==> config.mk <==
export PLATFORM = ihp-sg13g2
export DESIGN_NAME = out_stream_unpacker
export DESIGN_NICKNAME = d
export VERILOG_FILES = /design/src/rtl/out_stream_unpacker_pkg.sv /design/src/rtl/unpacker_word_fifo.sv /design/src/rtl/out_stream_unpacker.sv
export SDC_FILE = /design/constraint.sdc
export NUM_CORES = 2
export LEC_CHECK = 0
export BUFFER_PORTS_ARGS = -buffer_cell sg13g2_buf_2
export CORE_MARGIN = 24
export CORE_UTILIZATION = 54
export DETAILED_ROUTE_END_ITERATION = 10
export GPL_TIMING_DRIVEN = 0
export MAX_ROUTING_LAYER = Metal4
export PLACE_DENSITY = 0.76
export SLEW_MARGIN = 10
export SYNTH_ARGS = -nofsm -noshare
export SYNTH_HDL_FRONTEND = slang
export SYNTH_SLANG_ARGS = --single-unit
==> constraint.sdc <==
create_clock -name clk -period 4.25 [get_ports clk]
set_clock_uncertainty 0.15 [all_clocks]
set_input_delay 0.425 -clock clk [delete_from_list [all_inputs] [get_ports clk]]
set_output_delay 0.425 -clock clk [all_outputs]
set_load 0.1 [all_outputs]
==> src/rtl/out_stream_unpacker_pkg.sv <==
// Shared types and default geometry for the output stream unpacker.
package out_stream_unpacker_pkg;

  localparam int unsigned DEF_IO_DATA_WIDTH = 8;
  localparam int unsigned DEF_MEM_BW        = 128;
  localparam int unsigned NB_LANES          = DEF_MEM_BW / DEF_IO_DATA_WIDTH;
  localparam int unsigned LANE_IDX_W        = $clog2(NB_LANES);

  typedef enum logic {IDLE, SHIFT} unpack_state_t;

  function automatic int unsigned lane_idx_width(input int unsigned lanes);
    return (lanes > 1) ? $clog2(lanes) : 1;
  endfunction

endpackage

==> src/rtl/unpacker_word_fifo.sv <==
// Word FIFO between the chip output capture and the unpacker holding register.
module unpacker_word_fifo #(
  parameter int unsigned WIDTH      = 128,
  parameter int unsigned LOG2_DEPTH = 4
) (
  input  logic                  clk,
  input  logic                  rst,
  input  logic                  wr_en,
  input  logic [WIDTH-1:0]      wr_data,
  input  logic                  rd_en,
  output logic [WIDTH-1:0]      head_word,
  output logic                  full,
  output logic                  empty,
  output logic [LOG2_DEPTH:0]   count
);

  localparam int unsigned DEPTH = 2 ** LOG2_DEPTH;

  logic [WIDTH-1:0]    mem [DEPTH];
  logic [LOG2_DEPTH:0] wr_ptr;
  logic [LOG2_DEPTH:0] rd_ptr;

  // Extra pointer MSB separates full from empty when the indices coincide.
  always_comb begin
    empty     = (wr_ptr == rd_ptr);
    full      = (wr_ptr[LOG2_DEPTH] != rd_ptr[LOG2_DEPTH]) &&
                (wr_ptr[LOG2_DEPTH-1:0] == rd_ptr[LOG2_DEPTH-1:0]);
    count     = wr_ptr - rd_ptr;
    head_word = mem[rd_ptr[LOG2_DEPTH-1:0]];
  end

  always_ff @(posedge clk or posedge rst) begin
    if (rst) begin
      wr_ptr <= '0;
      rd_ptr <= '0;
    end else begin
      if (wr_en) wr_ptr <= wr_ptr + 1'b1;
      if (rd_en) rd_ptr <= rd_ptr + 1'b1;
    end
  end

  always_ff @(posedge clk) begin
    if (wr_en) mem[wr_ptr[LOG2_DEPTH-1:0]] <= wr_data;
  end

endmodule

==> src/rtl/out_stream_unpacker.sv <==
// Captures packed chip output words (no backpressure) and unpacks them into a
// byte stream with valid/ready; words that find the FIFO full are counted as dropped.
module out_stream_unpacker
  import out_stream_unpacker_pkg::*;
#(
  parameter int unsigned IO_DATA_WIDTH  = DEF_IO_DATA_WIDTH,
  parameter int unsigned MEM_BW         = DEF_MEM_BW,
  parameter int unsigned LOG2_OF_DEPTH  = 4,
  parameter int unsigned DROP_CNT_WIDTH = 16
) (
  input  logic                      clk,
  input  logic                      arst_in,
  input  logic [MEM_BW-1:0]         out_word,
  input  logic                      output_valid,
  output logic [IO_DATA_WIDTH-1:0]  byte_out,
  output logic                      byte_valid,
  input  logic                      byte_ready,
  output logic                      byte_last,
  output logic [LOG2_OF_DEPTH:0]    fill_level,
  output logic                      overflow,
  output logic [DROP_CNT_WIDTH-1:0] dropped_count,
  input  logic                      clear_overflow
);

  localparam int unsigned LANES = MEM_BW / IO_DATA_WIDTH;
  localparam int unsigned IDX_W = lane_idx_width(LANES);
  localparam logic [IDX_W-1:0] LAST_LANE = IDX_W'(LANES - 1);

  unpack_state_t       state_q, state_d;
  logic [MEM_BW-1:0]   hold_q;
  logic [IDX_W-1:0]    lane_q;
  logic [MEM_BW-1:0]   fifo_head;
  logic                fifo_full, fifo_empty;
  logic                pop, push, drop, accept, last_accept;
  logic [IO_DATA_WIDTH-1:0] lane_data;

  unpacker_word_fifo #(
    .WIDTH      (MEM_BW),
    .LOG2_DEPTH (LOG2_OF_DEPTH)
  ) u_fifo (
    .clk       (clk),
    .rst       (arst_in),
    .wr_en     (push),
    .wr_data   (out_word),
    .rd_en     (pop),
    .head_word (fifo_head),
    .full      (fifo_full),
    .empty     (fifo_empty),
    .count     (fill_level)
  );

  always_comb begin
    accept      = (state_q == SHIFT) && byte_ready;
    last_accept = accept && (lane_q == LAST_LANE);
    state_d     = state_q;
    pop         = 1'b0;
    case (state_q)
      IDLE: begin
        if (!fifo_empty) begin
          pop     = 1'b1;
          state_d = SHIFT;
        end
      end
      SHIFT: begin
        if (last_accept) begin
          if (!fifo_empty) pop = 1'b1;
          else             state_d = IDLE;
        end
      end
      default: state_d = IDLE;
    endcase
    // A pop on the same edge frees the slot a full FIFO needs for the new word.
    push = output_valid && (!fifo_full || pop);
    drop = output_valid && !push;
  end

  always_ff @(posedge clk or posedge arst_in) begin
    if (arst_in) state_q <= IDLE;
    else         state_q <= state_d;
  end

  always_ff @(posedge clk or posedge arst_in) begin
    if (arst_in) begin
      hold_q <= '0;
      lane_q <= '0;
    end else if (pop) begin
      hold_q <= fifo_head;
      lane_q <= '0;
    end else if (accept) begin
      lane_q <= (lane_q == LAST_LANE) ? '0 : lane_q + IDX_W'(1);
    end
  end

  always_ff @(posedge clk or posedge arst_in) begin
    if (arst_in) begin
      overflow      <= 1'b0;
      dropped_count <= '0;
    end else if (drop) begin
      overflow <= 1'b1;
      if (clear_overflow)            dropped_count <= DROP_CNT_WIDTH'(1);
      else if (dropped_count != '1)  dropped_count <= dropped_count + DROP_CNT_WIDTH'(1);
    end else if (clear_overflow) begin
      overflow      <= 1'b0;
      dropped_count <= '0;
    end
  end

  always_comb begin
    lane_data  = hold_q[lane_q*IO_DATA_WIDTH +: IO_DATA_WIDTH];
    byte_valid = (state_q == SHIFT);
    byte_out   = byte_valid ? lane_data : '0;
    byte_last  = byte_valid && (lane_q == LAST_LANE);
  end

endmodule

# == Word-level counts from Yosys, hierarchy flattened ==
# Memory sizes are Yosys's and may differ from the RTL's. A register that Yosys moved wholly into a read port is not among the register bits.
# Cells that the tools add are included.
# word_totals
register_bits,32
ram_bits,2048
inputBits,133
output_inout_bits,32
elab_cells,49
memories,1
# op_classes
addsub,5
eq_ne,5
n_shift,1
mux,17
bitwise_logic,1
n_reduce_logical,13
# mem_list
name,depth,width,read_ports,rd_ports_with_merged_regs,write_ports,line,rtl
u_fifo.mem,16,128,1,1,1,unpacker_word_fifo.sv:19,logic [WIDTH-1:0] mem [DEPTH];
# ops
operator,count
$shiftx A128 B8 Y8,1
$mux W16,4
$add A16 B1 Y16 const B,1
$ne A16 B16 Y1 const B,1
$mux W4,3
$add A5 B1 Y5 const B,2
$mux W8,1
$mux W1,7
$logic_and A1 B1 Y1,6
$reduce_bool A2 Y1,3
$eq A5 B5 Y1,1
$sub A5 B5 Y5,1
$add A4 B1 Y4 const B,1
$eq A4 B4 Y1,1
$eq A4 B4 Y1 const B,1
$pmux W1 S2,2
$logic_not A1 Y1,2
$reduce_and A2 Y1,1
$logic_or A1 B1 Y1,1
$ne A1 B1 Y1,1
$not A1 Y1,1

# == Depth between registers and ports, before layout ==
# depth
ltp_word,10
depth_mapped,13
mapped_depth_nobuf,5

# == By module ==
# From an unflattened synthesis, not the netlist that was laid out.
# hier_totals
hier_cells,6939
hier_area_um2,191410.1
# by_module_without_submodules
mod,n_inst,cells_per_inst,area_per_inst_um2,seq_area_each_um2
unpacker_word_fifo,1,6479,178656.7,100819.0
out_stream_unpacker,1,460,12753.4,7348.3

# == Least setup slack after synthesis ==
# OpenSTA, ideal clock, no wires.
# synth_path
path_kind,register -> output
from,register lane_q[0]
to,output byte_last
t_arrival_ns,1.660
t_required_ns,3.675
setup_slack_ns,2.015
stages_incl_launch_ff,6
path_buffers,3
path_cell_list,dfrbpq_1 > buf_2 > buf_2 > buf_1 > nand3_1 > nor3_1
# synth_via
elab_chain_cells,2
# synth_rtl
element,line,rtl
start: declaration,out_stream_unpacker.sv:31,logic [IDX_W-1:0] lane_q;
start signal: assignment,out_stream_unpacker.sv:90,lane_q <= (lane_q == LAST_LANE) ? '0 : lane_q + IDX_W'(1);
$eq A4 B4 Y1,out_stream_unpacker.sv:112,byte_last = byte_valid && (lane_q == LAST_LANE);
$logic_and A1 B1 Y1,out_stream_unpacker.sv:112,
end: declaration,out_stream_unpacker.sv:18,"output logic byte_last,"
# No other way between the ends.

# == Worst setup path in the final report ==
# layout_path
from,register lane_q[2]
to,memory u_fifo.mem[10][125]
# layout_via
elab_chain_cells,8
# layout_rtl
element,line,rtl
$eq A4 B4 Y1,out_stream_unpacker.sv:54,last_accept = accept && (lane_q == LAST_LANE);
$logic_and A1 B1 Y1,out_stream_unpacker.sv:54,
$mux W1,out_stream_unpacker.sv:65,if (last_accept) begin
$pmux W1 S2,out_stream_unpacker.sv:57,case (state_q)
$logic_or A1 B1 Y1,out_stream_unpacker.sv:73,push = output_valid && (!fifo_full || pop);
$logic_and A1 B1 Y1,out_stream_unpacker.sv:73,
$mux W1,unpacker_word_fifo.sv:43,if (wr_en) mem[wr_ptr[LOG2_DEPTH-1:0]] <= wr_data;
$mux W1 (implied by the code),unpacker_word_fifo.sv:43,
end: declaration,unpacker_word_fifo.sv:19,
# No other way between the ends.

==> run metrics <==
status=complete, but fails checks; failing checks=max-fanout violations; Port-buffer cells=33; Worst-path clk slew=30 ps; GR Util Metal3=19.8%; WL Metal4=about 14000 µm; Slew @ Worst Pin=about 800 ps; final hold vios=0; routability cong.=0.578; busiest grt layer=Metal2; delay-heaviest family, CP=buffers and inverters; # DRC=0; Detail Placement HPWL=between 300000 and 400000 µm; worst min path class=in -> reg; top cells by area, synth=dfrbpq_1 58%, mux2_1 20%, mux4_1 11%; DR pass1 iterations=5; Critical Path Sink Type=flip-flop; WP buf/inv=12; RSZ-0062 raised after global routing=false; Pins Over Slew Limit=0; average size of a mapped cell=between 20 and 30 µm²; I/O Pins=165; ANT nets after route=0; Die Y-Extent=about 630 µm; Yosys top cell area share=between 50 and 60%; Post-Syn Area=roughly 0.19 mm²; Area growth syn-to-layout=21.3%; post-synth top area cell=dfrbpq_1; Final Cycle Share=roughly four fifths; root buf cell=buf_16; CTS tree=done; FP Rows=154; Total Die Area=about 0.4 mm²; synth unique cells=35; crit start category=flip-flop; total core area=0.341 mm²; Initial Util=between 50% and 60%; Synth Register Bits=roughly 2.2k; first-pass GRT wire length=around 570000 µm; grt Metal4 use=less than 1%; leak pwr=roughly 9200 nW; post-CTS resize count=0; CTS H-tree lvls=6; largest net degree at the start of global routing=17; via count=between 60k and 70k; type of the worst setup path=reg -> reg; Worst path slowest cell=buf_1; power per cell area=slightly below 400 mW/mm²; Peak Freq=roughly 0.29 GHz; crit path DAT=~3700 ps; tap cells=0; min cycle time layout=3470 ps; DR vias/cell=6.39; initial antenna violation count=6; GRT Metal2 Usage=30.3%; max cap viols=0; Total Wirelength=between 400000 and 500000 µm; Skew-Pair Late Insertion Delay=460 ps; Peak VDD IR=between 10 and 15 mV; DIE WIDTH=about 630 µm; pins over their fanout limit=1; Metal2 WL=between 200000 and 250000 µm; WL/cell=between 40 and 50 µm; Pwr Total=approximately 0.087 W; CP required=approximately 4400 ps; Longest Clk Path Bufs=4; final setup vio count=0; Worst slew margin=between 60% and 70%; critical-path cell list=buf_16 > buf_1 > and4_1 > buf_8 > a221oi_1 > buf_4 > a21o_1 > buf_4 > buf_16 > buf_1 > or3_1 > buf_8 > buf_16 > buf_1 > buf_16 > buf_1 > mux2_1; CTS buffer count=approximately 360; vias in the first global route=around 66k; crit-path max cell delay=between 400 and 500 ps; top_reg_cell synth=dfrbpq_1; Hold WS=around 150 ps; clock sink total=approximately 2.2k; grt ovf=0; Nets=9555; Synth Instances=between 6k and 7k; sequential area share after synthesis=slightly below 60%; layout cell share with drive strength beyond 1=under 10%; Metal3 WL=around 180000 µm; GR Util All Layers=17.2%; Synth Warn #=1; crit-path max FO=8; Initial DRC Count=around 3.2k
-- cells in the final DEF (no fill, tap or decap), drive strengths merged, types with 14 or more instances in the layout --
cell type | synthesis | layout
a21o | 133 | 133
a21oi | 145 | 145
a22oi | 256 | 256
and2 | 14 | 14
buf | 771 | 1773
dfrbpq | 2208 | 2208
dlygate4sd3 | 0 | 130
mux2 | 2050 | 2050
mux4 | 552 | 552
nand2 | 14 | 14
nor3 | 14 | 14
tiehi | 1 | 2048
xnor2 | 17 | 17
-- stage by stage --
| stage | instances | worst slack, ps | util [%] | instance area [µm²] | setup TNS (ps) |
|---|---|---|---|---|---|
| global route | 9465 | 671 | 66.1 | 225000 | 0 |
| floorplan | 8332 | 744 | - | 201000 | 0 |
| global placement | 8365 | -570 | 58.9 | 201000 | -67660 |
| finish | 9465 | 777 | 66.1 | 225000 | 0 |
| detailed placement | 8933 | 828 | 60.1 | 205000 | 0 |
| CTS | 9464 | 824 | 66.0 | 225000 | 0 |
-- registers in the layout, indices dropped and copies added, names as in the netlist --
register	flops
u_fifo.mem	2048
lane_q	4
dropped_count	16
overflow	1
u_fifo.rd_ptr	5
byte_valid	1
u_fifo.wr_ptr	5
hold_q	128
-- worst paths after layout --
path                                   from                  end  slack (ps)  cells after the start
min in group asynchronous           arst_in     u_fifo.wr_ptr[3]         430                      3
min                            out_word[52]   u_fifo.mem[15][52]         150                      2
max                               lane_q[2]  u_fifo.mem[10][125]         780                     17
min reg2reg                u_fifo.rd_ptr[4]     u_fifo.rd_ptr[4]         150                      1
max reg2reg                       lane_q[2]  u_fifo.mem[10][125]         780                     17
max in group asynchronous           arst_in           hold_q[16]        2540                      7
-- cell usage after synthesis (8+ instances only) --
master	count
xnor2_1	17
nand4_1	10
and2_1	14
buf_1	413
a21o_1	133
buf_16	101
inv_1	10
nand2_1	14
nor2_1	8
nor2b_1	11
a22oi_1	256
nand2b_1	9
mux4_1	552
or3_1	9
mux2_1	2050
buf_8	109
dfrbpq_1	2208
buf_2	93
o21ai_1	10
a21oi_1	145
nand3_1	10
nor3_1	14
and4_1	9
buf_4	55
-- layout make-up --
type / count / area [µm²]
inverter: 11 / 61.7
timing repair buffer: 731 / 6540
multi-input combinational: 3294 / 65700
tie: 2048 / 14900
fill: 14100 / 116000
antenna: 1 / 5.44
sequential: 2208 / 108000
buffer: 771 / 11800
clock buffer: 401 / 18200
-- repair_timing --
action | 4_1_cts | 5_1_grt
hold endpoints to repair | 751 | 0
setup buffers | 0 | 0
hold buffers | 130 | 0
-- cells by family (layout without fill, tap and decap cells) --
kind of cell / after synthesis / in the layout / synth area share, %
DFF: 2208 / 2208 / 58.2
other: 1 / 2049 / 0.00391
muxes: 2602 / 2602 / 31.3
AOI/OAI and AO/OA: 547 / 547 / 3.19
buffers and inverters: 782 / 1914 / 6.38
and+or+nand+nor: 127 / 127 / 0.702
xor gates and xnor gates: 18 / 18 / 0.141
-- per-layer routing --
layer   up-vias  part of all wire (%)
Metal2    29200                    53
Metal3     1204                    44
Metal4        0                   3.5
Metal1    30100                     -
Metal5        -                     0
-- report_power, final --
group	switching [W]	internal [W]
Clock	0.00664	0.0137
Combinational	0.00837	0.0127
Sequential	0.00351	0.0418
-- worst register-to-register path, stage by stage (launching register included) --
cell,delay [ps]
dfrbpq_1,200
buf_16,90
buf_1,190
and4_1,180
buf_8,90
a221oi_1,210
buf_4,210
a21o_1,130
buf_4,110
buf_16,70
buf_1,160
or3_1,160
buf_8,120
buf_16,90
buf_1,460
buf_16,210
buf_1,280
mux2_1,230
No activity file was read; power rests on OpenSTA's default activity.
